`config.mk`:
```
export PLATFORM = ihp-sg13g2
export DESIGN_NAME = dmem_arbiter
export DESIGN_NICKNAME = d
export VERILOG_FILES = /design/src/rtl/dmem_arbiter_pkg.sv /design/src/rtl/dmem_arbiter_sat_counter.sv /design/src/rtl/dmem_arbiter.sv
export SDC_FILE = /design/constraint.sdc
export NUM_CORES = 1
export LEC_CHECK = 0
export BUFFER_PORTS_ARGS = -buffer_cell sg13g2_buf_2
export CAP_MARGIN = 20
export CORE_MARGIN = 22
export CORE_UTILIZATION = 40
export DETAILED_ROUTE_END_ITERATION = 12
export GPL_TIMING_DRIVEN = 0
export PLACE_DENSITY = 0.75
export SYNTH_ARGS = -nofsm -noshare
export SYNTH_HDL_FRONTEND = slang
export SYNTH_SLANG_ARGS = --single-unit
```
`constraint.sdc`:
```
create_clock -name clk -period 1.3 [get_ports clk]
set_clock_uncertainty 0.05 [all_clocks]
set_input_delay 0 -clock clk [delete_from_list [all_inputs] [get_ports clk]]
set_output_delay 0 -clock clk [all_outputs]
set_load 0.02 [all_outputs]
```
`src/rtl/dmem_arbiter_pkg.sv`:
```
// Shared types and sizing for the data-memory arbiter.
// Holds the FSM state type, default widths and counter sizing.
package dmem_arbiter_pkg;

    localparam int AW_DEF        = 8;
    localparam int DW_DEF        = 8;
    localparam int MAX_WAIT_DEF  = 4;
    localparam int MAX_BURST_DEF = 8;

    function automatic int cnt_width(input int max_val);
        return $clog2(max_val + 1);
    endfunction

    localparam int WAIT_CW  = cnt_width(MAX_WAIT_DEF);
    localparam int BURST_CW = cnt_width(MAX_BURST_DEF);

    typedef enum logic {
        ARB    = 1'b0,
        HBURST = 1'b1
    } arb_state_t;

endpackage

```
`src/rtl/dmem_arbiter_sat_counter.sv`:
```
// Saturating up-counter with synchronous clear.
// Clear has priority over increment.
module arb_sat_counter #(
    parameter int W   = 3,
    parameter int MAX = 4
) (
    input  logic         clk,
    input  logic         rst,
    input  logic         clr,
    input  logic         inc,
    output logic [W-1:0] cnt
);

    localparam logic [W-1:0] CMAX = W'(MAX);

    always_ff @(posedge clk or posedge rst) begin
        if (rst) begin
            cnt <= '0;
        end else if (clr) begin
            cnt <= '0;
        end else if (inc && (cnt != CMAX)) begin
            cnt <= cnt + 1'b1;
        end
    end

endmodule

```
`src/rtl/dmem_arbiter.sv`:
```
// Single-port data memory arbiter between CPU datapath and host.
// Host starvation bounded by wait_cnt, host bursts by burst_cnt.
import dmem_arbiter_pkg::*;

module dmem_arbiter #(
    parameter int AW        = AW_DEF,
    parameter int DW        = DW_DEF,
    parameter int MAX_WAIT  = MAX_WAIT_DEF,
    parameter int MAX_BURST = MAX_BURST_DEF
) (
    input  logic          clk,
    input  logic          rst,
    input  logic          c_req,
    input  logic          c_we,
    input  logic [AW-1:0] c_addr,
    input  logic [DW-1:0] c_wdata,
    output logic          c_gnt,
    output logic [DW-1:0] c_rdata,
    output logic          stall,
    input  logic          h_req,
    input  logic          h_we,
    input  logic          h_lock,
    input  logic [AW-1:0] h_addr,
    input  logic [DW-1:0] h_wdata,
    output logic          h_gnt,
    output logic [DW-1:0] h_rdata,
    output logic          h_rvalid,
    output logic [AW-1:0] mem_addr,
    output logic [DW-1:0] mem_din,
    output logic          mem_we,
    input  logic [DW-1:0] mem_dout
);

    localparam int WCW = cnt_width(MAX_WAIT);
    localparam int BCW = cnt_width(MAX_BURST);
    localparam logic [WCW-1:0] WMAX = WCW'(MAX_WAIT);
    localparam logic [BCW-1:0] BMAX = BCW'(MAX_BURST);

    arb_state_t     state;
    arb_state_t     nxt;
    logic [WCW-1:0] wait_cnt;
    logic [BCW-1:0] burst_cnt;
    logic           host_force;
    logic           arb_c;
    logic           arb_h;
    logic           c_sel;
    logic           h_sel;

    always_comb begin
        host_force = h_req && (wait_cnt == WMAX);
        arb_h      = host_force || (!c_req && h_req);
        arb_c      = c_req && !host_force;
        c_sel      = 1'b0;
        h_sel      = 1'b0;
        nxt        = ARB;
        unique case (state)
            ARB: begin
                c_sel = arb_c;
                h_sel = arb_h;
                if (arb_h && h_lock) nxt = HBURST;
            end
            HBURST: begin
                if (h_req && h_lock && (burst_cnt < BMAX)) begin
                    h_sel = 1'b1;
                    nxt   = HBURST;
                end else if ((burst_cnt == BMAX) && c_req) begin
                    c_sel = 1'b1;
                // no pending CPU: a saturated burst keeps the host
                end else if (h_req && h_lock) begin
                    h_sel = 1'b1;
                    nxt   = HBURST;
                end else begin
                    c_sel = arb_c;
                    h_sel = arb_h;
                end
            end
        endcase
    end

    assign c_gnt   = c_sel && !rst;
    assign h_gnt   = h_sel && !rst;
    assign stall   = c_req && !c_gnt;
    assign c_rdata = mem_dout;

    always_comb begin
        mem_we   = (h_gnt && h_we) || (c_gnt && c_we);
        mem_addr = h_gnt ? h_addr : c_addr;
        mem_din  = h_gnt ? h_wdata : c_wdata;
        if (rst) begin
            mem_addr = '0;
            mem_din  = '0;
        end
    end

    always_ff @(posedge clk or posedge rst) begin
        if (rst) begin
            state    <= ARB;
            h_rdata  <= '0;
            h_rvalid <= 1'b0;
        end else begin
            state    <= nxt;
            h_rvalid <= h_gnt && !h_we;
            if (h_gnt && !h_we) h_rdata <= mem_dout;
        end
    end

    arb_sat_counter #(.W(WCW), .MAX(MAX_WAIT)) u_wait (
        .clk (clk),
        .rst (rst),
        .clr (h_gnt || !h_req),
        .inc (h_req && !h_gnt),
        .cnt (wait_cnt)
    );

    arb_sat_counter #(.W(BCW), .MAX(MAX_BURST)) u_burst (
        .clk (clk),
        .rst (rst),
        .clr (nxt == ARB),
        .inc (h_sel && (nxt == HBURST)),
        .cnt (burst_cnt)
    );

endmodule
```
==> impl_metrics.ini, run 1 <==
[placement]
detailedPlace.worstSlack_ns = -0.578
place.detailed.hpwl_um = 4860
routabilityCongestion = 0.609
portBuffers = 82

[worst_setup_path]
timing.critical_path.slowest_cell_delay_ns = 0.19
worst_ep_required_time_ns = 1.25
reg2reg_slack_ns = 0.03
crit_path_max_fanout = 8
cpMaxStageDelayCell = dfrbpq_2
worst_ep_arrival_time_ns = 1.24
kind_of_capture_point_of_the_worst_setup_path = primary output
timing.critical_path.from_type = flip-flop
crit_chain = nor2b_2 > a221oi_1 > nor3_2 > buf_8 > buf_16 > mux2_1 > buf_2
critical_path.reg2reg.startpoint = u_wait.cnt[2]$_DFFE_PP0P_
worst_setup_path_startpoint = u_wait.cnt[2]$_DFFE_PP0P_
rr_worst_depth = 7
critical_path_class = flip-flop to primary output

[timing]
pins_over_their_fanout_limit = 0
max_clock_freq_mhz = 774
report.final.setup_viol = 0
finalHoldViolCount = 0
timing_max_transition_violations_final = 0
part_of_the_cycle_the_worst_path_needs_pct = 99.4
worstMarginPinSlew_ns = 0.211
fin_worst_setup_slack_ns = 0.00754
grt_setup_unrepaired = true
timing.final.crit_period_ns = 1.29
slew-limit-headroom_pct = 91.6
final.setup.tns_ns = 0

[job]
max-cap-violations = 0

[floorplan]
die_height_um = 115
fp.coreArea_um2 = 4800
die-width_um = 115
floorplan.tapcells = 0
cell_row_count = 18
initial_core_util_pct = 42.1
die-area_um2 = 13200
ios = 84

[route]
route.final.wire_length_um = 6050
wl_metal3_um = 2790
total_via_count_in_the_routed_design = 1146
initialDrtViolationCount = 68
mean_number_of_vias_per_cell = 5.00
detail_route.wl_per_cell_um = 26.4
wl_metal2_um = 3230
firstDrtPassIters = 4
metal4WireLength_um = 26
post-route-drc-count = 0
ant_nets = 0

[global_routing]
gr-total-overflow = 0
grt_first_pass_wirelength_um = 8590
grt_usage_pct = 6.26
antenna_violations_before_repair = 0
grt_max_degree = 9
grt_pass1_vias = 1155

[power_and_ir_drop]
total_power_mw = 1.51
vdd.ir_drop.worst_v = 0.00223
p_per_area_nw_per_um2 = 457
power_leakage_nw = 129

[clock_tree]
clk_pin_slew_worst_paths_ns = 0.04
clkSinkCount = 17
cts_tree = done
clkLatencyLatePin_ns = 0.18
cts-root-buf = buf_4
cts.path.max_buffers = 2
cts_h_tree_lvls = 2
numCtsBuffers = 5

[outcome]
outcome = finished, final reports clean

[logic_synthesis]
synth_cell_types = 27
post_synth.cell_area_avg_um2 = 17.6
synth_fp_nets = 162
ys_ff_latch = 17
syn_inst = 115
ys_warn_count = 1
mappedNetlistArea_um2 = 2020
synth_seq_area_share_pct = 41.2

[worst_hold_path]
holdCritPathClass = input pin to flip-flop
min-delay-start = h_lock
holdPathStages = 3

[layout]
final_core_utilization_pct = 69.0
layout-area-overhead-vs-synth_pct = 64.2
drive_above_1_share_pct = 46.7
layout.filler_cells = 203
count_of_inserted_antenna_diode_cells = 0
finalNetCount = 275
-- cells by family (layout without fill, tap and decap cells) --
| group | count (synthesis) | in the layout | share of synthesized area, % |
|---|---|---|---|
| compound gates | 5 | 5 | 2.96 |
| xor+xnor | 5 | 5 | 3.59 |
| buf+inv | 20 | 134 | 9.07 |
| flops | 17 | 17 | 41.2 |
| mux | 24 | 24 | 21.6 |
| simple gates | 44 | 44 | 21.6 |
-- Yosys cell counts, drive strengths merged --
cell type	count	share of area, %
nand3b	1	0.63
xnor2	2	1.4
inv	7	1.9
buf	13	7.2
xor2	3	2.2
and2	1	0.45
nor4	4	2.7
nand2b	3	1.6
nor2	3	1.1
dfrbpq	17	41
or3	1	0.63
a221oi	2	1.4
a21o	1	0.63
or4	1	0.81
nor3	8	4.0
nor2b	17	7.8
a21oi	1	0.45
nand3	1	0.45
nand2	4	1.4
mux2	24	22
o21ai	1	0.45
-- worst max-delay path: cells and delay by family (launching register included) --
family	cells	cell delay (ns)
flops	1	0.19
compound gates	1	0.11
simple gates	2	0.30
buf+inv	3	0.31
mux	1	0.16
-- state kept, by name (all words and copies together) (netlist names) --
| signal | cells |
|---|---|
| h_rdata | 8 |
| u_burst.cnt | 4 |
| h_rvalid | 1 |
| u_wait.cnt | 3 |
| state | 1 |
-- layout make-up --
| class | instances | area (µm²) | area share (%) |
|---|---|---|---|
| Sequential cell | 17 | 835 | 25.2 |
| Clock inverter | 3 | 16.3 | 0.493 |
| Buffer | 13 | 145 | 4.38 |
| Timing Repair Buffer | 106 | 1190 | 36.0 |
| Inverter | 7 | 39.9 | 1.20 |
| Clock buffer | 5 | 72.6 | 2.19 |
| Multi-Input combinational cell | 78 | 1010 | 30.6 |
-- per-stage QoR --
stage	std cells	cell area (µm²)	hold slack, ns
final	229	3310	0.0257
after global routing	229	3310	0.0402
after CTS	228	3220	0.0228
after detailed placement	204	2810	0.154
after global placement	197	2760	0.151
after floorplan	115	2020	0.0414
-- cells in the final DEF (no fill, tap or decap), types with 2 or more instances in the layout --
| master | n |
|---|---|
| nor4_1 | 3 |
| buf_4 | 7 |
| nor3_1 | 6 |
| dfrbpq_1 | 16 |
| a221oi_1 | 2 |
| nand2_1 | 3 |
| buf_8 | 9 |
| nor3_2 | 2 |
| dlygate4sd3_1 | 10 |
| xnor2_1 | 2 |
| xor2_1 | 3 |
| buf_16 | 2 |
| buf_2 | 80 |
| buf_1 | 16 |
| nand2b_1 | 2 |
| nor2b_1 | 16 |
| nor2_1 | 3 |
| inv_1 | 9 |
| mux2_1 | 24 |
-- worst paths after layout --
kind	to
hold reg to reg	u_wait.cnt[0]$_DFFE_PP0P_
setup / recovery	mem_din[7]
hold / removal	state$_DFF_PP0_
max in group asynchronous	h_rdata[0]$_DFFE_PP0P_
setup reg to reg	h_rdata[7]$_DFFE_PP0P_
min in group asynchronous	h_rvalid$_DFF_PP0_
-- report_power, final --
| part | internal, mW | total (mW) | switching [mW] |
|---|---|---|---|
| Clock | 0.148 | 0.270 | 0.122 |
| Combinational | 0.232 | 0.421 | 0.190 |
| Sequential | 0.796 | 0.822 | 0.0260 |
-- metal layers --
metal / global-route usage, % / vias to the layer above / share of wire [%]
Metal5: 0 / - / 0
Metal4: 0 / 0 / 0.43
Metal3: 9.46 / 6 / 46
Metal2: 16.5 / 515 / 53
Metal1: - / 625 / -
-- repair_timing --
action	CTS	global route
setup buffers	6	1
hold buffers	10	0
gates resized for setup	21	5
setup endpoints to repair	29	25
cloned	0	0
pin swaps	2	2
endpoints found under the hold margin	12	0
No activity file was read; power rests on OpenSTA's default activity.
==> run 2, diff against run 1 <==
--- a/config.mk
+++ b/config.mk
@@ -9,6 +9,7 @@
 export CAP_MARGIN = 20
 export CORE_MARGIN = 22
 export CORE_UTILIZATION = 40
+export CTS_BUF_LIST = sg13g2_buf_8
 export DETAILED_ROUTE_END_ITERATION = 12
 export GPL_TIMING_DRIVEN = 0
 export PLACE_DENSITY = 0.75
==> run 2 against run 1 <==
  * Flip-flop and latch count is the same
  * Highest routed layer unchanged
  * Sequential share of layout area is 0.81 points higher
  * Critical endpoint is now mem_we
  * Hold slack worse by 0.010 ns
  * Design area down 2.9%
  * Die area unchanged
  * Register-to-register slack better by 0.03 ns
==> impl_metrics.ini, run 2 (same netlist as run 1, synthesis figures left out) <==
[layout]
largest_register_ff_count = 8
layout_commonest_cell = buf_2
multi_input_area_um2 = 1010
drive_above_1_share_pct = 49.3
count_of_inserted_antenna_diode_cells = 0
mostFrequentLayoutCells = buf_2 (81), mux2_1 (24), buf_1 (16), nor2b_1 (16), dfrbpq_1 (15)
stdcell_area_um2 = 3220
layout-area-overhead-vs-synth_pct = 59.4
layout.filler_cells = 219
reg.largest.list = h_rdata (8), u_burst.cnt (4), u_wait.cnt (3)
seqCellArea_um2 = 836
finalNetCount = 265
top_register = h_rdata

[job]
max-cap-violations = 0

[power_and_ir_drop]
vdd.ir_drop.worst_v = 0.00129
power_leakage_nw = 133
total_power_mw = 1.67
p_per_area_nw_per_um2 = 517

[worst_setup_path]
worst_ep_required_time_ns = 1.25
kind_of_capture_point_of_the_worst_setup_path = primary output
cpMaxStageDelayCell = or4_2
worst_setup_path_startpoint = u_wait.cnt[2]$_DFFE_PP0P_
path_delay_family = simple AND/OR/NAND/NOR gates
crit_chain = nor2b_2 > a221oi_1 > buf_1 > buf_1 > buf_1 > or4_2 > o21ai_1 > buf_2
worst_ep_arrival_time_ns = 1.21
critPathMostFrequentCell = buf_1
timing.critical_path.from_type = flip-flop
critical_path_buf_inv_count = 4
reg2reg_slack_ns = 0.06
critical_path.reg2reg.startpoint = u_wait.cnt[2]$_DFFE_PP0P_
timing.critical_path.slowest_cell_delay_ns = 0.24
critical_path_class = flip-flop to primary output
rr_worst_depth = 7
critical_register_to_register_path_endpoint = h_rdata[1]$_DFFE_PP0P_
crit_path_max_fanout = 3

[floorplan]
cell_row_count = 18
die-width_um = 115
die-area_um2 = 13200
fp.coreArea_um2 = 4800
initial_core_util_pct = 42.1
ios = 84
floorplan.tapcells = 0
die_height_um = 115

[worst_hold_path]
worstHoldEndpoint = h_rdata[4]$_DFFE_PP0P_
holdCritPathClass = input pin to flip-flop
min-delay-start = mem_dout[4]
holdPathStages = 2

[route]
detail_route.wl_per_cell_um = 26.8
mean_number_of_vias_per_cell = 5.13
initialDrtViolationCount = 49
total_via_count_in_the_routed_design = 1123
ant_nets = 0
firstDrtPassIters = 4
post-route-drc-count = 0
route.final.wire_length_um = 5880

[timing]
timing_max_transition_violations_final = 0
part_of_the_cycle_the_worst_path_needs_pct = 97.1
max_clock_freq_mhz = 793
timing.final.crit_period_ns = 1.26
pins_over_their_fanout_limit = 0
hold_slack_ns = 0.0152
slew-limit-headroom_pct = 90.4
finalHoldViolCount = 0
grt_setup_unrepaired = true
fin_worst_setup_slack_ns = 0.0382
worstMarginPinSlew_ns = 0.240
report.final.setup_viol = 0

[global_routing]
antenna_violations_before_repair = 0
gr-total-overflow = 0
grt_usage_pct = 6.22
grtUsagemetal3_pct = 9.80
grt_pass1_vias = 1149
grt_first_pass_wirelength_um = 8420
grt_max_degree = 9
grt_use_metal4_pct = 0
global_route.usage.metal2_pct = 15.9
grt_most_used_layer = Metal2

[outcome]
outcome = finished, final reports clean

[clock_tree]
post_cts_hold_buffer_count = 0
clkSinkCount = 17
cts_h_tree_lvls = 2
cts.path.max_buffers = 2
numCtsBuffers = 5
clk_pin_slew_worst_paths_ns = 0.02
clkLatencyLatePin_ns = 0.14
cts_tree = done
cts-root-buf = buf_8

[placement]
routabilityCongestion = 0.609
place.detailed.hpwl_um = 4860
portBuffers = 82
detailedPlace.worstSlack_ns = -0.578
dpl_cell_area_um2 = 2810
==> run 2: cell count changes in the layout (fill, tap and decap cells not counted) <==
| cell | previous run | this run |
|---|---|---|
| buf_4 | 7 | 1 |
| buf_16 | 2 | 3 |
| dfrbpq_1 | 16 | 15 |
| buf_8 | 9 | 13 |
| inv_2 | 1 | 0 |
| dlygate4sd3_1 | 10 | 0 |
| inv_4 | 0 | 1 |
| dfrbpq_2 | 1 | 2 |
| buf_2 | 80 | 81 |
==> run 2: per-layer routing <==
metal | routed length (µm) | up-vias
Metal2 | 3030 | 504
Metal4 | 35 | 0
Metal5 | 0 | -
Metal3 | 2810 | 11
Metal1 | - | 608
==> run 2: through the flow <==
step | util, % | TNS [ns] | instances
after floorplan | - | 0 | 115
final | 67.0 | 0 | 219
after global routing | 67.0 | -0.152 | 219
after global placement | 57.6 | -0.482 | 197
after detailed placement | 58.6 | -14.55 | 204
after CTS | 64.1 | 0 | 218
==> run 2: worst max-delay path by stage <==
stage,endpoint,cells after the start
5_1_grt,mem_we,8
3_5_place_dp,mem_addr[0],11
6_report,mem_we,8
4_1_cts,h_rdata[7]$_DFFE_PP0P_,7
3_3_place_gp,h_rdata[3]$_DFFE_PP0P_,6
2_1_floorplan,h_rdata[0]$_DFFE_PP0P_,6
==> run 2: timing repair <==
item,4_1_cts,5_1_grt
endpoints found under the setup margin,30,24
gates resized for setup,17,12
setup buffers,8,2
pin swaps,2,4
==> run 2: cell type report <==
type	count	area share [%]
plain buffers	13	4.51
clock buffers	5	3.66
clock inverters	3	0.507
inverters	7	1.35
multi-input cells	78	31.5
flip-flops and latches	17	26.0
repair buffers	96	32.5
==> run 2: report_power, final <==
group          internal, mW  switching [mW]
sequential            0.799          0.0273
combinational         0.217           0.187
clock                 0.289           0.144
total                  1.31           0.359
==> run 2: worst reg2reg max path, stage by stage (launching register included) <==
cell and delay [ns]:
dfrbpq_2 0.19, nor2b_2 0.11, a221oi_1 0.13, buf_1 0.11, nor4_2 0.18, buf_8 0.12, buf_16 0.07, mux2_1 0.16
==> run 3, diff against run 2 <==
--- a/config.mk
+++ b/config.mk
@@ -10,9 +10,11 @@
 export CORE_MARGIN = 22
 export CORE_UTILIZATION = 40
 export CTS_BUF_LIST = sg13g2_buf_8
+export CTS_CLUSTER_SIZE = 7
 export DETAILED_ROUTE_END_ITERATION = 12
 export GPL_TIMING_DRIVEN = 0
-export PLACE_DENSITY = 0.75
+export PLACE_DENSITY = 0.73
 export SYNTH_ARGS = -nofsm -noshare
 export SYNTH_HDL_FRONTEND = slang
+export SYNTH_HIERARCHICAL = 1
 export SYNTH_SLANG_ARGS = --single-unit
==> run 3 against run 2 <==
  * Utilization is 3.6 points lower
  * Design area is 5.2% higher
  * Power is 1.9% lower
  * Cell count is 16% higher
  * Clock power hardly changed
  * Highest routed layer unchanged
  * Synthesized area is 10% higher
  * Routed wire length is 4.4% higher
  * First-iteration DRC count is 39% lower
  * Hold slack worse by 0.0070 ns
  * Combinational power is 3% lower
  * Critical path depth is 1 lower
==> impl_metrics.ini, run 3 <==
[layout]
mostFrequentLayoutCells = buf_2 (86), nor2b_1 (33), buf_1 (26)
final_core_utilization_pct = 63.4
finalNetCount = 299
largest_register_ff_count = 8
layout_commonest_cell = buf_2
top_register = h_rdata
drive_above_1_share_pct = 45.1
layout.filler_cells = 298
layout-area-overhead-vs-synth_pct = 52.5
stdcell_area_um2 = 3390
reg.largest.list = h_rdata (8), u_burst/cnt (4), u_wait/cnt (3)
count_of_inserted_antenna_diode_cells = 0

[route]
detail_route.wl_per_cell_um = 24.3
ant_nets = 0
total_via_count_in_the_routed_design = 1222
route.final.wire_length_um = 6140
post-route-drc-count = 0
initialDrtViolationCount = 30
mean_number_of_vias_per_cell = 4.83
firstDrtPassIters = 4

[worst_hold_path]
holdCritPathClass = input pin to flip-flop

[worst_setup_path]
worst_ep_arrival_time_ns = 1.19
path_delay_family = simple AND/OR/NAND/NOR gates
kind_of_capture_point_of_the_worst_setup_path = primary output
critical_path_buf_inv_count = 3
critical_path_class = flip-flop to primary output
cpMaxStageDelayCell = dfrbpq_2
crit_chain = nor2b_2 > a221oi_1 > nor3_2 > buf_8 > buf_16 > mux2_1 > buf_2
worst_ep_required_time_ns = 1.25
crit_path_max_fanout = 8
timing.critical_path.from_type = flip-flop
timing.critical_path.slowest_cell_delay_ns = 0.19

[clock_tree]
cts_h_tree_lvls = 2
post_cts_hold_buffer_count = 0
cts.path.max_buffers = 2
cts-root-buf = buf_8
numCtsBuffers = 5
cts_tree = done
clk_pin_slew_worst_paths_ns = 0.03
clkSinkCount = 17
clkLatencyLatePin_ns = 0.14

[floorplan]
initial_core_util_pct = 41.6
floorplan.tapcells = 0
ios = 84
die-area_um2 = 14000
die_height_um = 119
cell_row_count = 19
die-width_um = 119
fp.coreArea_um2 = 5340

[power_and_ir_drop]
vdd.ir_drop.worst_v = 0.00332
p_per_area_nw_per_um2 = 482
power_leakage_nw = 146

[timing]
finalHoldViolCount = 0
final.setup.tns_ns = 0
grt_setup_unrepaired = true
worstMarginPinSlew_ns = 0.238
hold_slack_ns = 0.00826
part_of_the_cycle_the_worst_path_needs_pct = 95.5
timing_max_transition_violations_final = 0
pins_over_their_fanout_limit = 0
max_clock_freq_mhz = 806
slew-limit-headroom_pct = 90.5
fin_worst_setup_slack_ns = 0.0586
report.final.setup_viol = 0
timing.final.crit_period_ns = 1.24

[logic_synthesis]
syn_inst = 141
synth.cells.most_frequent = nor2b_1 (33), mux2_1 (18), dfrbpq_1 (17)
synthFlopType = dfrbpq_1
yosys.cell_count.top_type = nor2b_1
synth_fp_nets = 188
ys_ff_latch = 17
post_synth.cell_area_avg_um2 = 15.8
synth_largest_area_cell = dfrbpq_1
synth_top_cells_by_area = dfrbpq_1 (37%), mux2_1 (15%), nor2b_1 (13%)
synth_cell_types = 28
mappedNetlistArea_um2 = 2220
fraction_of_synthesized_cell_area_taken_by_the_top_area_cell_type_pct = 37.5
synth_seq_area_share_pct = 37.5
ys_warn_count = 5

[job]
max-cap-violations = 0

[global_routing]
grt_first_pass_wirelength_um = 8930
antenna_violations_before_repair = 0
grt_usage_pct = 5.91
grt_pass1_vias = 1322
grt_max_degree = 9
gr-total-overflow = 0

[placement]
portBuffers = 83
place.detailed.hpwl_um = 5150
dpl_cell_area_um2 = 3040
detailedPlace.worstSlack_ns = -0.273
routabilityCongestion = 0.621

[outcome]
outcome = finished, final reports clean
-- run 3: logic make-up (layout without fill, tap and decap cells) --
logic type | after synthesis | in the layout | share of synthesized area (%)
buf+inv | 22 | 134 | 7.35
flops | 17 | 17 | 37.5
compound gates | 6 | 6 | 2.94
simple gates | 66 | 66 | 28.2
xor+xnor | 6 | 6 | 3.92
mux | 24 | 24 | 20.1
-- run 3: cell type report --
| class | count | area (µm²) | area share, % |
|---|---|---|---|
| clock buffer | 5 | 118 | 3.48 |
| inverter | 8 | 43.5 | 1.29 |
| timing repair buffer | 104 | 1000 | 29.6 |
| buffer | 14 | 120 | 3.54 |
| clock inverter | 3 | 16.3 | 0.482 |
| multi-input combinational | 102 | 1250 | 36.8 |
| sequential | 17 | 840 | 24.8 |
-- run 3: stage by stage --
step | cells | total power [mW]
finish | 253 | 1.63
global route | 253 | 1.69
CTS | 245 | 1.63
detailed placement | 231 | 1.18
global placement | 224 | 1.17
floorplan | 141 | 1.02
-- run 3: path summary, 6_finish.rpt --
kind / startpoint / end / slack (ns) / depth (start not counted)
worst min-delay path: mem_dout[6] / h_rdata[6]$_DFFE_PP0P_ / 0.008 / 2
max in group asynchronous: rst / h_rdata[5]$_DFFE_PP0P_ / 0.72 / 4
min in group asynchronous: rst / u_wait/cnt[0]$_DFFE_PP0P_ / 0.08 / 2
worst max register to register: u_burst/cnt[1]$_DFFE_PP0P_ / u_wait/cnt[2]$_DFFE_PP0P_ / 0.06 / 9
worst min register to register: h_rdata[7]$_DFFE_PP0P_ / h_rdata[7]$_DFFE_PP0P_ / 0.27 / 1
worst max-delay path: u_wait/cnt[2]$_DFFE_PP0P_ / mem_din[6] / 0.06 / 7
-- run 3: repair_timing --
| action | 4_1_cts | 5_1_grt |
|---|---|---|
| endpoints found under the setup margin | 26 | 29 |
| resized for setup | 9 | 10 |
| pin swaps | 3 | 9 |
| setup buffers | 7 | 8 |
-- run 3: report_power, final --
part / internal, mW / switching (mW)
combinational: 0.210 / 0.180
clock: 0.290 / 0.145
sequential: 0.787 / 0.0205
total: 1.29 / 0.346
-- run 3: metal layers --
metal / GRT usage [%] / wire length [µm]
Metal3: 11.2 / 3260
Metal5: 0 / 0
Metal2: 12.6 / 2860
Metal4: 0 / 10
